File: config.mk
export PLATFORM = ihp-sg13g2
export DESIGN_NAME = cdc_bus_rx
export DESIGN_NICKNAME = d
export VERILOG_FILES = /design/src/rtl/cdc_pkg.sv /design/src/rtl/cdc_sync_bit.sv /design/src/rtl/cdc_bus_rx.sv
export SDC_FILE = /design/constraint.sdc
export NUM_CORES = 1
export LEC_CHECK = 0
export BUFFER_PORTS_ARGS = -buffer_cell sg13g2_buf_2
export CAP_MARGIN = 5
export CELL_PAD_IN_SITES_DETAIL_PLACEMENT = 0
export CELL_PAD_IN_SITES_GLOBAL_PLACEMENT = 2
export CORE_ASPECT_RATIO = 0.8
export CORE_UTILIZATION = 30
export DETAILED_ROUTE_END_ITERATION = 12
export PLACE_DENSITY_LB_ADDON = 0.1
export REMOVE_ABC_BUFFERS = 1
export SKIP_CTS_REPAIR_TIMING = 1
export SLEW_MARGIN = 20
export SYNTH_ARGS = -nofsm -noshare
export SYNTH_HDL_FRONTEND = slang
export SYNTH_SLANG_ARGS = --single-unit
File: constraint.sdc
create_clock -name clk_i -period 0.81 [get_ports clk_i]
set_input_delay 0.0405 -clock clk_i [delete_from_list [all_inputs] [get_ports clk_i]]
set_output_delay 0.0405 -clock clk_i [all_outputs]
set_load 0.02 [all_outputs]
File: src/rtl/cdc_pkg.sv
// Shared types and constants for the multi-bit CDC receive path.
//   state_e             : four-phase handshake FSM states
//   DEFAULT_SYNC_STAGES : default depth of the req synchroniser
package cdc_pkg;

  typedef enum logic {
    IDLE     = 1'b0,
    WAIT_LOW = 1'b1
  } state_e;

  localparam int unsigned DEFAULT_SYNC_STAGES = 2;

endpackage

File: src/rtl/cdc_sync_bit.sv
// N-stage single-bit synchroniser with asynchronous active-low reset.
// Ports:
//   clk_i  : destination clock
//   rst_ni : asynchronous active-low reset, clears every stage
//   d_i    : asynchronous input bit
//   q_o    : synchronised output, STAGES clk_i edges behind d_i
module cdc_sync_bit
  import cdc_pkg::*;
#(
  parameter int unsigned STAGES = DEFAULT_SYNC_STAGES
) (
  input  logic clk_i,
  input  logic rst_ni,
  input  logic d_i,
  output logic q_o
);

  logic [STAGES-1:0] sync_q;

  always_ff @(posedge clk_i or negedge rst_ni) begin
    if (!rst_ni) begin
      sync_q <= '0;
    end else begin
      sync_q <= {sync_q[STAGES-2:0], d_i};
    end
  end

  assign q_o = sync_q[STAGES-1];

endmodule

File: src/rtl/cdc_bus_rx.sv
// Receive side of a req/ack multi-bit clock-domain crossing.
// The sender's req is synchronised; its data bus is sampled only on a
// capture, when the handshake guarantees it is stable. Captured words are
// presented on a valid/ready stream; no word is acknowledged while the
// output register is still occupied.
// Ports:
//   clk_i        : local clock
//   rst_ni       : asynchronous active-low reset
//   async_req_i  : sender request (level in four-phase, toggle in two-phase)
//   async_data_i : sender data, stable while the request is outstanding
//   async_ack_o  : registered acknowledge back to the sender
//   data_o       : captured word
//   valid_o      : data_o holds an unconsumed word
//   ready_i      : consumer accepts data_o when valid_o is high
//   busy_o       : handshake in progress or output occupied
//   xfer_cnt_o   : number of captured words, wraps modulo 2^CNT_W
module cdc_bus_rx
  import cdc_pkg::*;
#(
  parameter int unsigned WIDTH       = 8,
  parameter int unsigned SYNC_STAGES = DEFAULT_SYNC_STAGES,
  parameter int unsigned TOGGLE_MODE = 0,
  parameter int unsigned CNT_W       = 8
) (
  input  logic             clk_i,
  input  logic             rst_ni,
  input  logic             async_req_i,
  input  logic [WIDTH-1:0] async_data_i,
  output logic             async_ack_o,
  output logic [WIDTH-1:0] data_o,
  output logic             valid_o,
  input  logic             ready_i,
  output logic             busy_o,
  output logic [CNT_W-1:0] xfer_cnt_o
);

  state_e             state_q, state_d;
  logic               req_prev_q, req_prev_d;
  logic               ack_q, ack_d;
  logic               valid_q, valid_d;
  logic [WIDTH-1:0]   data_q, data_d;
  logic [CNT_W-1:0]   cnt_q, cnt_d;
  logic               req_s;
  logic               slot_free;
  logic               pending;
  logic               capture;

  cdc_sync_bit #(
    .STAGES (SYNC_STAGES)
  ) u_req_sync (
    .clk_i  (clk_i),
    .rst_ni (rst_ni),
    .d_i    (async_req_i),
    .q_o    (req_s)
  );

  // A pop and a capture may share a cycle: the new word overwrites the old.
  assign slot_free = !valid_q || ready_i;

  // In toggle mode an event stays pending until it can be captured, because
  // req_prev only follows req_s on a capture.
  assign pending = (TOGGLE_MODE != 0) ? (req_s != req_prev_q)
                                      : ((state_q == IDLE) && req_s);
  assign capture = pending && slot_free;

  always_comb begin
    state_d    = state_q;
    req_prev_d = req_prev_q;
    ack_d      = ack_q;
    valid_d    = valid_q;
    data_d     = data_q;
    cnt_d      = cnt_q;

    if (capture) begin
      data_d  = async_data_i;
      valid_d = 1'b1;
      cnt_d   = cnt_q + CNT_W'(1);
      if (TOGGLE_MODE != 0) begin
        ack_d      = req_s;
        req_prev_d = req_s;
      end else begin
        ack_d   = 1'b1;
        state_d = WAIT_LOW;
      end
    end else if (valid_q && ready_i) begin
      valid_d = 1'b0;
    end

    if ((TOGGLE_MODE == 0) && (state_q == WAIT_LOW) && !req_s) begin
      ack_d   = 1'b0;
      state_d = IDLE;
    end
  end

  always_ff @(posedge clk_i or negedge rst_ni) begin
    if (!rst_ni) begin
      state_q    <= IDLE;
      req_prev_q <= 1'b0;
      ack_q      <= 1'b0;
      valid_q    <= 1'b0;
      data_q     <= '0;
      cnt_q      <= '0;
    end else begin
      state_q    <= state_d;
      req_prev_q <= req_prev_d;
      ack_q      <= ack_d;
      valid_q    <= valid_d;
      data_q     <= data_d;
      cnt_q      <= cnt_d;
    end
  end

  assign async_ack_o = ack_q;
  assign data_o      = data_q;
  assign valid_o     = valid_q;
  assign xfer_cnt_o  = cnt_q;
  assign busy_o      = (state_q != IDLE) || valid_q || pending;

endmodule

File: ihp-sg13g2_excerpts/config.mk
# Some lines of ihp-sg13g2/config.mk
# A value set with ?= is a default, which the design's own settings replace.
export DONT_USE_CELLS += \
sg13g2_lgcp_1 \
sg13g2_sighold \
sg13g2_slgcp_1 \
sg13g2_dfrbp_2
export CORE_MARGIN ?= 17.5
export PLACE_DENSITY ?= 0.65
export MIN_ROUTING_LAYER    ?= Metal2
export MAX_ROUTING_LAYER    ?= Metal5
File: ihp-sg13g2_excerpts/tech.lef
# Some lines of ihp-sg13g2/lef/sg13g2_tech.lef
LAYER Metal1
  TYPE ROUTING ;
  DIRECTION HORIZONTAL ;
  PITCH 0.42 ;
  WIDTH 0.16 ;
END Metal1
LAYER Metal2
  TYPE ROUTING ;
  DIRECTION VERTICAL ;
  PITCH 0.48 ;
  WIDTH 0.20 ;
END Metal2
LAYER Metal3
  TYPE ROUTING ;
  DIRECTION HORIZONTAL ;
  PITCH 0.42 ;
  WIDTH 0.20 ;
END Metal3
LAYER Metal4
  TYPE ROUTING ;
  DIRECTION VERTICAL ;
  PITCH 0.48 ;
  WIDTH 0.20 ;
END Metal4
LAYER Metal5
  TYPE ROUTING ;
  DIRECTION HORIZONTAL ;
  PITCH 0.42 ;
  WIDTH 0.20 ;
END Metal5
# Some lines of ihp-sg13g2/lef/sg13g2_stdcell.lef
SITE CoreSite
  CLASS CORE ;
  SIZE 0.48 BY 3.78 ;
END CoreSite
File: ihp-sg13g2_excerpts/setRC.tcl
# Some lines of ihp-sg13g2/setRC.tcl
# kohm/um and pF/um, for estimates until the routed wires are extracted.
set_layer_rc -layer Metal2 -resistance 2.53519E-03 -capacitance 1.69121E-04
set_layer_rc -layer Metal3 -resistance 1.54329E-03 -capacitance 1.82832E-04
set_layer_rc -layer Metal4 -resistance 6.31424E-04 -capacitance 1.66454E-04
set_layer_rc -layer Metal5 -resistance 6.84051E-04 -capacitance 8.57431E-05
set_wire_rc -signal -resistance 2.07259E-03 -capacitance 1.73072E-04
set_wire_rc -clock -resistance 2.48603E-03 -capacitance 1.44812E-04
File: ihp-sg13g2_excerpts/cells.lib
/* Parts of the Liberty data used for synthesis and timing (excerpt, values as in the source). It
   holds, for a selection of cell families, the type with the most instances after synthesis. Some
   cells of the worst setup path after synthesis are included. Delay tables are given for some arcs
   of that path, cut to the rows and columns near its slews and loads. Where several tables fit an
   arc's edges, the slowest sets its delay; tables that set no delay on this path are left out.
   Everything else is left out. */
/* ihp-sg13g2/lib/sg13g2_stdcell_typ_1p20V_25C.lib */
library (sg13g2_stdcell_typ_1p20V_25C) {
  delay_model : table_lookup;
  capacitive_load_unit (1,pf);
  leakage_power_unit : "1pW";
  time_unit : "1ns";
  voltage_unit : "1V";
  input_threshold_pct_fall : 50;
  input_threshold_pct_rise : 50;
  nom_temperature : 25;
  nom_voltage : 1.2;
  output_threshold_pct_fall : 50;
  output_threshold_pct_rise : 50;
  slew_lower_threshold_pct_fall : 20;
  slew_lower_threshold_pct_rise : 20;
  slew_upper_threshold_pct_fall : 80;
  slew_upper_threshold_pct_rise : 80;
  operating_conditions (sg13g2_stdcell_typ_1p20V_25C) {
    process : 1;
    temperature : 25;
    voltage : 1.2;
  }
  lu_table_template (TIMING_DELAY_7x7ds1) {
    variable_1 : input_net_transition;
    variable_2 : total_output_net_capacitance;
  }
  cell (sg13g2_dfrbpq_1) {
    area : 48.9888;
    cell_leakage_power : 510.516;
    pin (Q) {
      direction : "output";
      function : "IQ";
      max_capacitance : 0.3;
      timing () {
        related_pin : "CLK";
        timing_sense : non_unate;
        timing_type : rising_edge;
        cell_rise (TIMING_DELAY_7x7ds1) {
          index_1 ("0.0186, 0.0966");
          index_2 ("0.001, 0.0234, 0.039, 0.0648");
          values ( \
            "0.156312, 0.221556, 0.264872, 0.336742", \
            "0.193883, 0.259702, 0.303134, 0.374646" \
          );
        }
      }
    }
    pin (CLK) {
      direction : "input";
      capacitance : 0.00276968;
    }
    pin (D) {
      direction : "input";
      capacitance : 0.00141962;
    }
    pin (RESET_B) {
      direction : "input";
      capacitance : 0.00508666;
    }
    ff (IQ,IQN) {
      clear : "RESET_B'";
      clocked_on : "CLK";
      next_state : "D";
    }
  }
  cell (sg13g2_mux2_1) {
    area : 18.144;
    cell_leakage_power : 246.339;
    pin (X) {
      direction : "output";
      function : "(!S*A0)+(S*A1)";
      max_capacitance : 0.3;
    }
    pin (A0) {
      direction : "input";
      capacitance : 0.00278055;
    }
    pin (A1) {
      direction : "input";
      capacitance : 0.00288461;
    }
    pin (S) {
      direction : "input";
      capacitance : 0.00505031;
    }
  }
  cell (sg13g2_nand4_1) {
    area : 10.8864;
    pin (Y) {
      direction : "output";
      function : "!(A*B*C*D)";
      max_capacitance : 0.3;
      timing () {
        related_pin : "D";
        timing_sense : negative_unate;
        timing_type : combinational;
        cell_fall (TIMING_DELAY_7x7ds1) {
          index_1 ("0.0186, 0.0966, 0.174");
          index_2 ("0.001, 0.0234");
          values ( \
            "0.0829563, 0.26089", \
            "0.108794, 0.289985", \
            "0.1265, 0.313436" \
          );
        }
      }
    }
    pin (A) {
      direction : "input";
      capacitance : 0.00287103;
    }
    pin (B) {
      direction : "input";
      capacitance : 0.00301034;
    }
    pin (C) {
      direction : "input";
      capacitance : 0.00302907;
    }
    pin (D) {
      direction : "input";
      capacitance : 0.00299934;
    }
  }
  cell (sg13g2_nor4_1) {
    area : 10.8864;
    pin (Y) {
      direction : "output";
      function : "!(A+B+C+D)";
      max_capacitance : 0.3;
      timing () {
        related_pin : "C";
        timing_sense : negative_unate;
        timing_type : combinational;
        cell_rise (TIMING_DELAY_7x7ds1) {
          index_1 ("0.0966, 0.174");
          index_2 ("0.001, 0.0234");
          values ( \
            "0.121566, 0.390387", \
            "0.138547, 0.414868" \
          );
        }
      }
    }
    pin (A) {
      direction : "input";
      capacitance : 0.00298675;
    }
    pin (B) {
      direction : "input";
      capacitance : 0.003003;
    }
    pin (C) {
      direction : "input";
      capacitance : 0.00297233;
    }
    pin (D) {
      direction : "input";
      capacitance : 0.00283259;
    }
  }
  cell (sg13g2_xor2_1) {
    area : 14.5152;
    cell_leakage_power : 184.817;
    pin (X) {
      direction : "output";
      function : "(A^B)";
      max_capacitance : 0.3;
      timing () {
        related_pin : "B";
        timing_sense : positive_unate;
        timing_type : combinational;
        when : "!A";
        cell_rise (TIMING_DELAY_7x7ds1) {
          index_1 ("0.0966, 0.174, 0.3294");
          index_2 ("0.001, 0.0234");
          values ( \
            "0.106176, 0.236836", \
            "0.127468, 0.258204", \
            "0.158904, 0.289961" \
          );
        }
      }
    }
    pin (A) {
      direction : "input";
      capacitance : 0.00574527;
    }
    pin (B) {
      direction : "input";
      capacitance : 0.00513561;
    }
  }
}
Use of the excerpt's cells after synthesis:

Cells by type
* dfrbpq_1: number 20, area of all instances 979.8 um2
* mux2_1: number 8, area of all instances 145.2 um2
* xor2_1: number 5, area of all instances 72.6 um2
* nor4_1: number 4, area of all instances 43.5 um2
* nand4_1: number 1, area of all instances 10.9 um2
* other types (12): number 21, area of all instances 203.2 um2
* total: number 59, area of all instances 1455.1 um2

Cell delays on the worst setup path before layout:

Ideal clock, no wire load.

* kind: reg-to-reg
* launch clock arrival: 0.0000 ns

Arc by arc
* dfrbpq_1: arc CLK->Q, edges rise->rise, slew at the input 0.0000 ns, load capacitance 0.0320 pF, cell delay 0.2364 ns, arrival at the output 0.2364 ns
* nand4_1: arc D->Y, edges rise->fall, slew at the input 0.1377 ns, load capacitance 0.0115 pF, cell delay 0.2044 ns, arrival at the output 0.4408 ns
* nor4_1: arc C->Y, edges fall->rise, slew at the input 0.1688 ns, load capacitance 0.0052 pF, cell delay 0.1893 ns, arrival at the output 0.6301 ns
* xor2_1: arc B->X, edges rise->rise, slew at the input 0.1621 ns, load capacitance 0.0014 pF, cell delay 0.1266 ns, arrival at the output 0.7567 ns

* arrival time: 0.7567 ns
* required time: 0.6850 ns
* slack: -0.0717 ns

==> impl_metrics.prom <==
# TYPE chip_impl_metric gauge
chip_impl_metric{name="detailed_place.area",unit="um2"} 1870
chip_impl_metric{name="detail_route.drc_violations",unit=""} 0
chip_impl_metric{name="final_antenna_net_count",unit=""} 0
chip_impl_metric{name="die_height",unit="um"} 97.3
chip_impl_metric{name="finalWorstSetupSlack",unit="ns"} -0.0295
chip_impl_metric{name="synth-warning-count",unit=""} 1
chip_impl_metric{name="rrSetupSlack",unit="ns"} -0.03
chip_impl_metric{name="seqPwrFrac",unit=""} 0.591
chip_impl_metric{name="setup_tns",unit="ns"} -0.0295
chip_impl_metric{name="post_synth_instance_area",unit="um2"} 1460
chip_impl_info{name="hold_path_end",value="data_o[6]$_DFFE_PN0P_"} 1
chip_impl_metric{name="chipWidth",unit="um"} 113
chip_impl_metric{name="timing.critical_path.required",unit="ns"} 0.87
chip_impl_metric{name="drt-total-wl",unit="um"} 2630
chip_impl_metric{name="post_detailed_route_wirelength_per_cell",unit="um"} 23.3
chip_impl_metric{name="routed-via-count",unit=""} 579
chip_impl_metric{name="setup_viol_count_final",unit=""} 1
chip_impl_metric{name="cts_sinks",unit=""} 20
chip_impl_metric{name="ys_seq_elements",unit=""} 20
chip_impl_metric{name="overflow",unit=""} 0
chip_impl_metric{name="timing_hold_violations_final",unit=""} 0
chip_impl_metric{name="synth_cell_types",unit=""} 17
chip_impl_metric{name="max_fanout_violation_count",unit=""} 0
chip_impl_metric{name="grt_start_max_net_pins",unit=""} 9
chip_impl_info{name="clock_tree_from_tritoncts",value="built"} 1
chip_impl_metric{name="cts-root-to-sink-buffers",unit=""} 2
chip_impl_metric{name="cts-buffers-inserted",unit=""} 5
chip_impl_metric{name="design_power_total",unit="uW"} 3010
chip_impl_info{name="hold_start",value="async_data_i[6]"} 1
chip_impl_metric{name="dp_slack",unit="ns"} -0.0708
chip_impl_metric{name="top_achievable_clock_speed",unit="GHz"} 1.19
chip_impl_metric{name="pin_count",unit=""} 31
chip_impl_info{name="failing_checks",value="negative setup slack"} 1
chip_impl_metric{name="finalInstanceArea",unit="um2"} 2040
chip_impl_metric{name="number_of_levels_in_the_clock_h_tree",unit=""} 2
chip_impl_metric{name="groute.usage.overall",unit=""} 0.0365
chip_impl_metric{name="switchingPower",unit="uW"} 723
chip_impl_info{name="crit_path_class",value="register to register"} 1
chip_impl_metric{name="placeable_core_area",unit="um2"} 4670
chip_impl_metric{name="dp.cells",unit=""} 105
chip_impl_info{name="worstReg2RegStart",value="async_ack_o$_DFFE_PN0P_"} 1
chip_impl_metric{name="areaGrowthSynthToFinish",unit="%"} 40.4
chip_impl_metric{name="start_util",unit=""} 0.311
chip_impl_metric{name="rows",unit=""} 16
chip_impl_metric{name="postSynthCellCount",unit=""} 59
chip_impl_metric{name="post-dp-hpwl",unit="um"} 2020
chip_impl_metric{name="vias_per_cell",unit=""} 5.12
chip_impl_metric{name="switching_share",unit=""} 0.240
chip_impl_metric{name="combinational_cell_fraction_of_total_power",unit=""} 0.266
chip_impl_metric{name="hold_path_depth",unit=""} 2
chip_impl_metric{name="maxCapViolCount",unit=""} 0
chip_impl_metric{name="via_count_of_the_first_global_routing_pass",unit=""} 661
chip_impl_info{name="holdCritPathClass",value="primary input to register"} 1
chip_impl_metric{name="port_buffers",unit=""} 30
chip_impl_metric{name="critical_path.max_stage_delay",unit="ns"} 0.18
chip_impl_metric{name="globalplace.congestion",unit=""} 0.469
chip_impl_metric{name="grt_antenna_before_repair",unit=""} 0
chip_impl_metric{name="report.final.slew_viol_count",unit=""} 0
chip_impl_metric{name="p_clk_frac",unit=""} 0.142
chip_impl_info{name="crit-reg2reg-capture",value="xfer_cnt_o[5]$_DFFE_PN0P_"} 1
chip_impl_metric{name="clk_pin_slew",unit="ns"} 0.04
chip_impl_metric{name="power-per-cell-area",unit="nW/um2"} 1470
chip_impl_metric{name="antenna-diode-count",unit=""} 0
chip_impl_metric{name="wl_metal3",unit="um"} 1270
chip_impl_info{name="rsz0062_at_grt",value="yes"} 1
chip_impl_metric{name="metal4_wirelength",unit="um"} 0
chip_impl_metric{name="drt-initial-drc-count",unit=""} 17
chip_impl_info{name="cp_cell_sequence",value="nand2b_2 -> buf_4 -> nor4_1 -> xor2_1"} 1
chip_impl_metric{name="dieArea",unit="um2"} 11000
chip_impl_metric{name="finalNetCount",unit=""} 127
chip_impl_metric{name="worst_slew_margin_relative_to_its_limit",unit=""} 0.930
chip_impl_metric{name="ir_worst_vdd",unit="mV"} 8.70
chip_impl_metric{name="metal2Wirelength",unit="um"} 1360
chip_impl_info{name="outcome",value="complete, but fails checks"} 1
chip_impl_metric{name="crit_path_max_fanout",unit=""} 4
chip_impl_info{name="clockRootBuffer",value="sg13g2_buf_4"} 1
chip_impl_metric{name="grt_first_pass_wirelength",unit="um"} 4100
chip_impl_info{name="startpoint_type_of_the_worst_setup_path",value="register"} 1
chip_impl_metric{name="synth_sequential_area_ratio",unit=""} 0.673
chip_impl_metric{name="fin_worst_skew",unit="ns"} 0.00321
chip_impl_metric{name="p_int",unit="uW"} 2290
chip_impl_metric{name="post_route_cells_drive_above_1_share",unit=""} 0.478
chip_impl_metric{name="timing.final.crit_share",unit=""} 1.04
chip_impl_metric{name="timing.critical_path.arrival",unit="ns"} 0.90
chip_impl_info{name="crit_slowest_cell",value="sg13g2_dfrbpq_1"} 1
chip_impl_metric{name="power.leakage",unit="uW"} 0.173
chip_impl_info{name="end_kind",value="register"} 1
chip_impl_metric{name="timing.reg2reg.worst_path_depth",unit=""} 4
chip_impl_metric{name="timing.final.crit_period",unit="ns"} 0.840
chip_impl_metric{name="final_cells",unit=""} 113
chip_impl_metric{name="avgSynthCellArea",unit="um2"} 24.7
chip_impl_metric{name="taps",unit=""} 0
chip_impl_metric{name="clk-insertion-delay-late",unit="ns"} 0.18
chip_impl_metric{name="worst_pin_slew",unit="ns"} 0.175
chip_impl_metric{name="detailedRoute.firstPassIterationCount",unit=""} 3
power groups by stage:
stage	Sequential, uW	Clock (uW)	Combinational [uW]
finish	1780	428	802
global placement	1780	0	767
floorplan	1950	0	218
CTS	1780	448	762
detailed placement	1790	0	759
global route	1810	488	889
how the worst max path moves through the flow:
stage	slack [ns]	start	endpoint
after floorplan	-0.27	async_ack_o$_DFFE_PN0P_	data_o[0]$_DFFE_PN0P_
after global placement	-0.03	xfer_cnt_o[3]$_DFFE_PN0P_	xfer_cnt_o[6]$_DFFE_PN0P_
after detailed placement	-0.07	xfer_cnt_o[1]$_DFFE_PN0P_	xfer_cnt_o[7]$_DFFE_PN0P_
after CTS	-0.1	xfer_cnt_o[0]$_DFFE_PN0P_	xfer_cnt_o[7]$_DFFE_PN0P_
after global routing	-0.08	xfer_cnt_o[1]$_DFFE_PN0P_	xfer_cnt_o[5]$_DFFE_PN0P_
final	-0.03	async_ack_o$_DFFE_PN0P_	xfer_cnt_o[5]$_DFFE_PN0P_
layer usage:
metal | GRT usage | vias up | part of all wire
Metal5 | 0 | - | 0
Metal4 | 0 | 0 | 0
Metal3 | 0.0661 | 0 | 0.48
Metal2 | 0.0813 | 251 | 0.52
Metal1 | - | 328 | -
registers in the layout, summed over array words and instances, names as in the netlist:
signal,cells
async_ack_o,1
data_o,8
u_req_sync.sync_q,2
valid_o,1
xfer_cnt_o,8
layout make-up:
| class | count | area, um2 |
|---|---|---|
| clock buffers | 5 | 72.6 |
| inverters | 4 | 21.8 |
| repair buffers | 50 | 466 |
| fillers | 298 | 2630 |
| flip-flops and latches | 20 | 982 |
| multi-input cells | 34 | 501 |
synthesized netlist by cell type:
cell | instances | area share
sg13g2_nand2_1 | 3 | 0.015
sg13g2_nor2b_2 | 1 | 0.0087
sg13g2_nor3_1 | 3 | 0.019
sg13g2_inv_1 | 4 | 0.015
sg13g2_o21ai_1 | 1 | 0.0062
sg13g2_buf_4 | 1 | 0.010
sg13g2_nand2b_1 | 1 | 0.0062
sg13g2_nor2_1 | 1 | 0.0050
sg13g2_xnor2_1 | 3 | 0.030
sg13g2_or3_1 | 1 | 0.0087
sg13g2_nand4_1 | 1 | 0.0075
sg13g2_nand3_1 | 1 | 0.0062
sg13g2_nor4_1 | 4 | 0.030
sg13g2_nand2b_2 | 1 | 0.010
sg13g2_mux2_1 | 8 | 0.10
sg13g2_xor2_1 | 5 | 0.050
sg13g2_dfrbpq_1 | 20 | 0.67
cells in the final DEF (no fill, tap or decap), types with 2 or more instances in the layout:
master           instances
sg13g2_mux2_1            8
sg13g2_nor4_2            3
sg13g2_xnor2_1           3
sg13g2_buf_2            35
sg13g2_buf_4             7
sg13g2_buf_1            11
sg13g2_dfrbpq_1         19
sg13g2_nor3_2            3
sg13g2_xor2_1            5
sg13g2_inv_1             4
sg13g2_nand2_1           2
per-stage QoR:
step	hold WS, ns	util
finish	0.0451	0.437
global route	0.0330	0.437
CTS	-0.0675	0.416
detailed placement	0.132	0.400
global placement	0.132	0.400
floorplan	0.0727	-
worst max-delay path, delay by kind of cell, from the launching register on:
family | cells | cell delay (ns)
buffers and inverters | 1 | 0.11
xor gates and xnor gates | 1 | 0.13
and+or+nand+nor | 2 | 0.31
DFF | 1 | 0.18
kinds of logic after synthesis:
| group | synth area share |
|---|---|
| mux | 0.0998 |
| compound gates | 0.00623 |
| xor+xnor | 0.0798 |
| buf+inv | 0.0249 |
| flops | 0.673 |
| simple gates | 0.116 |
Note: power is estimated with default switching activity, not from simulation.
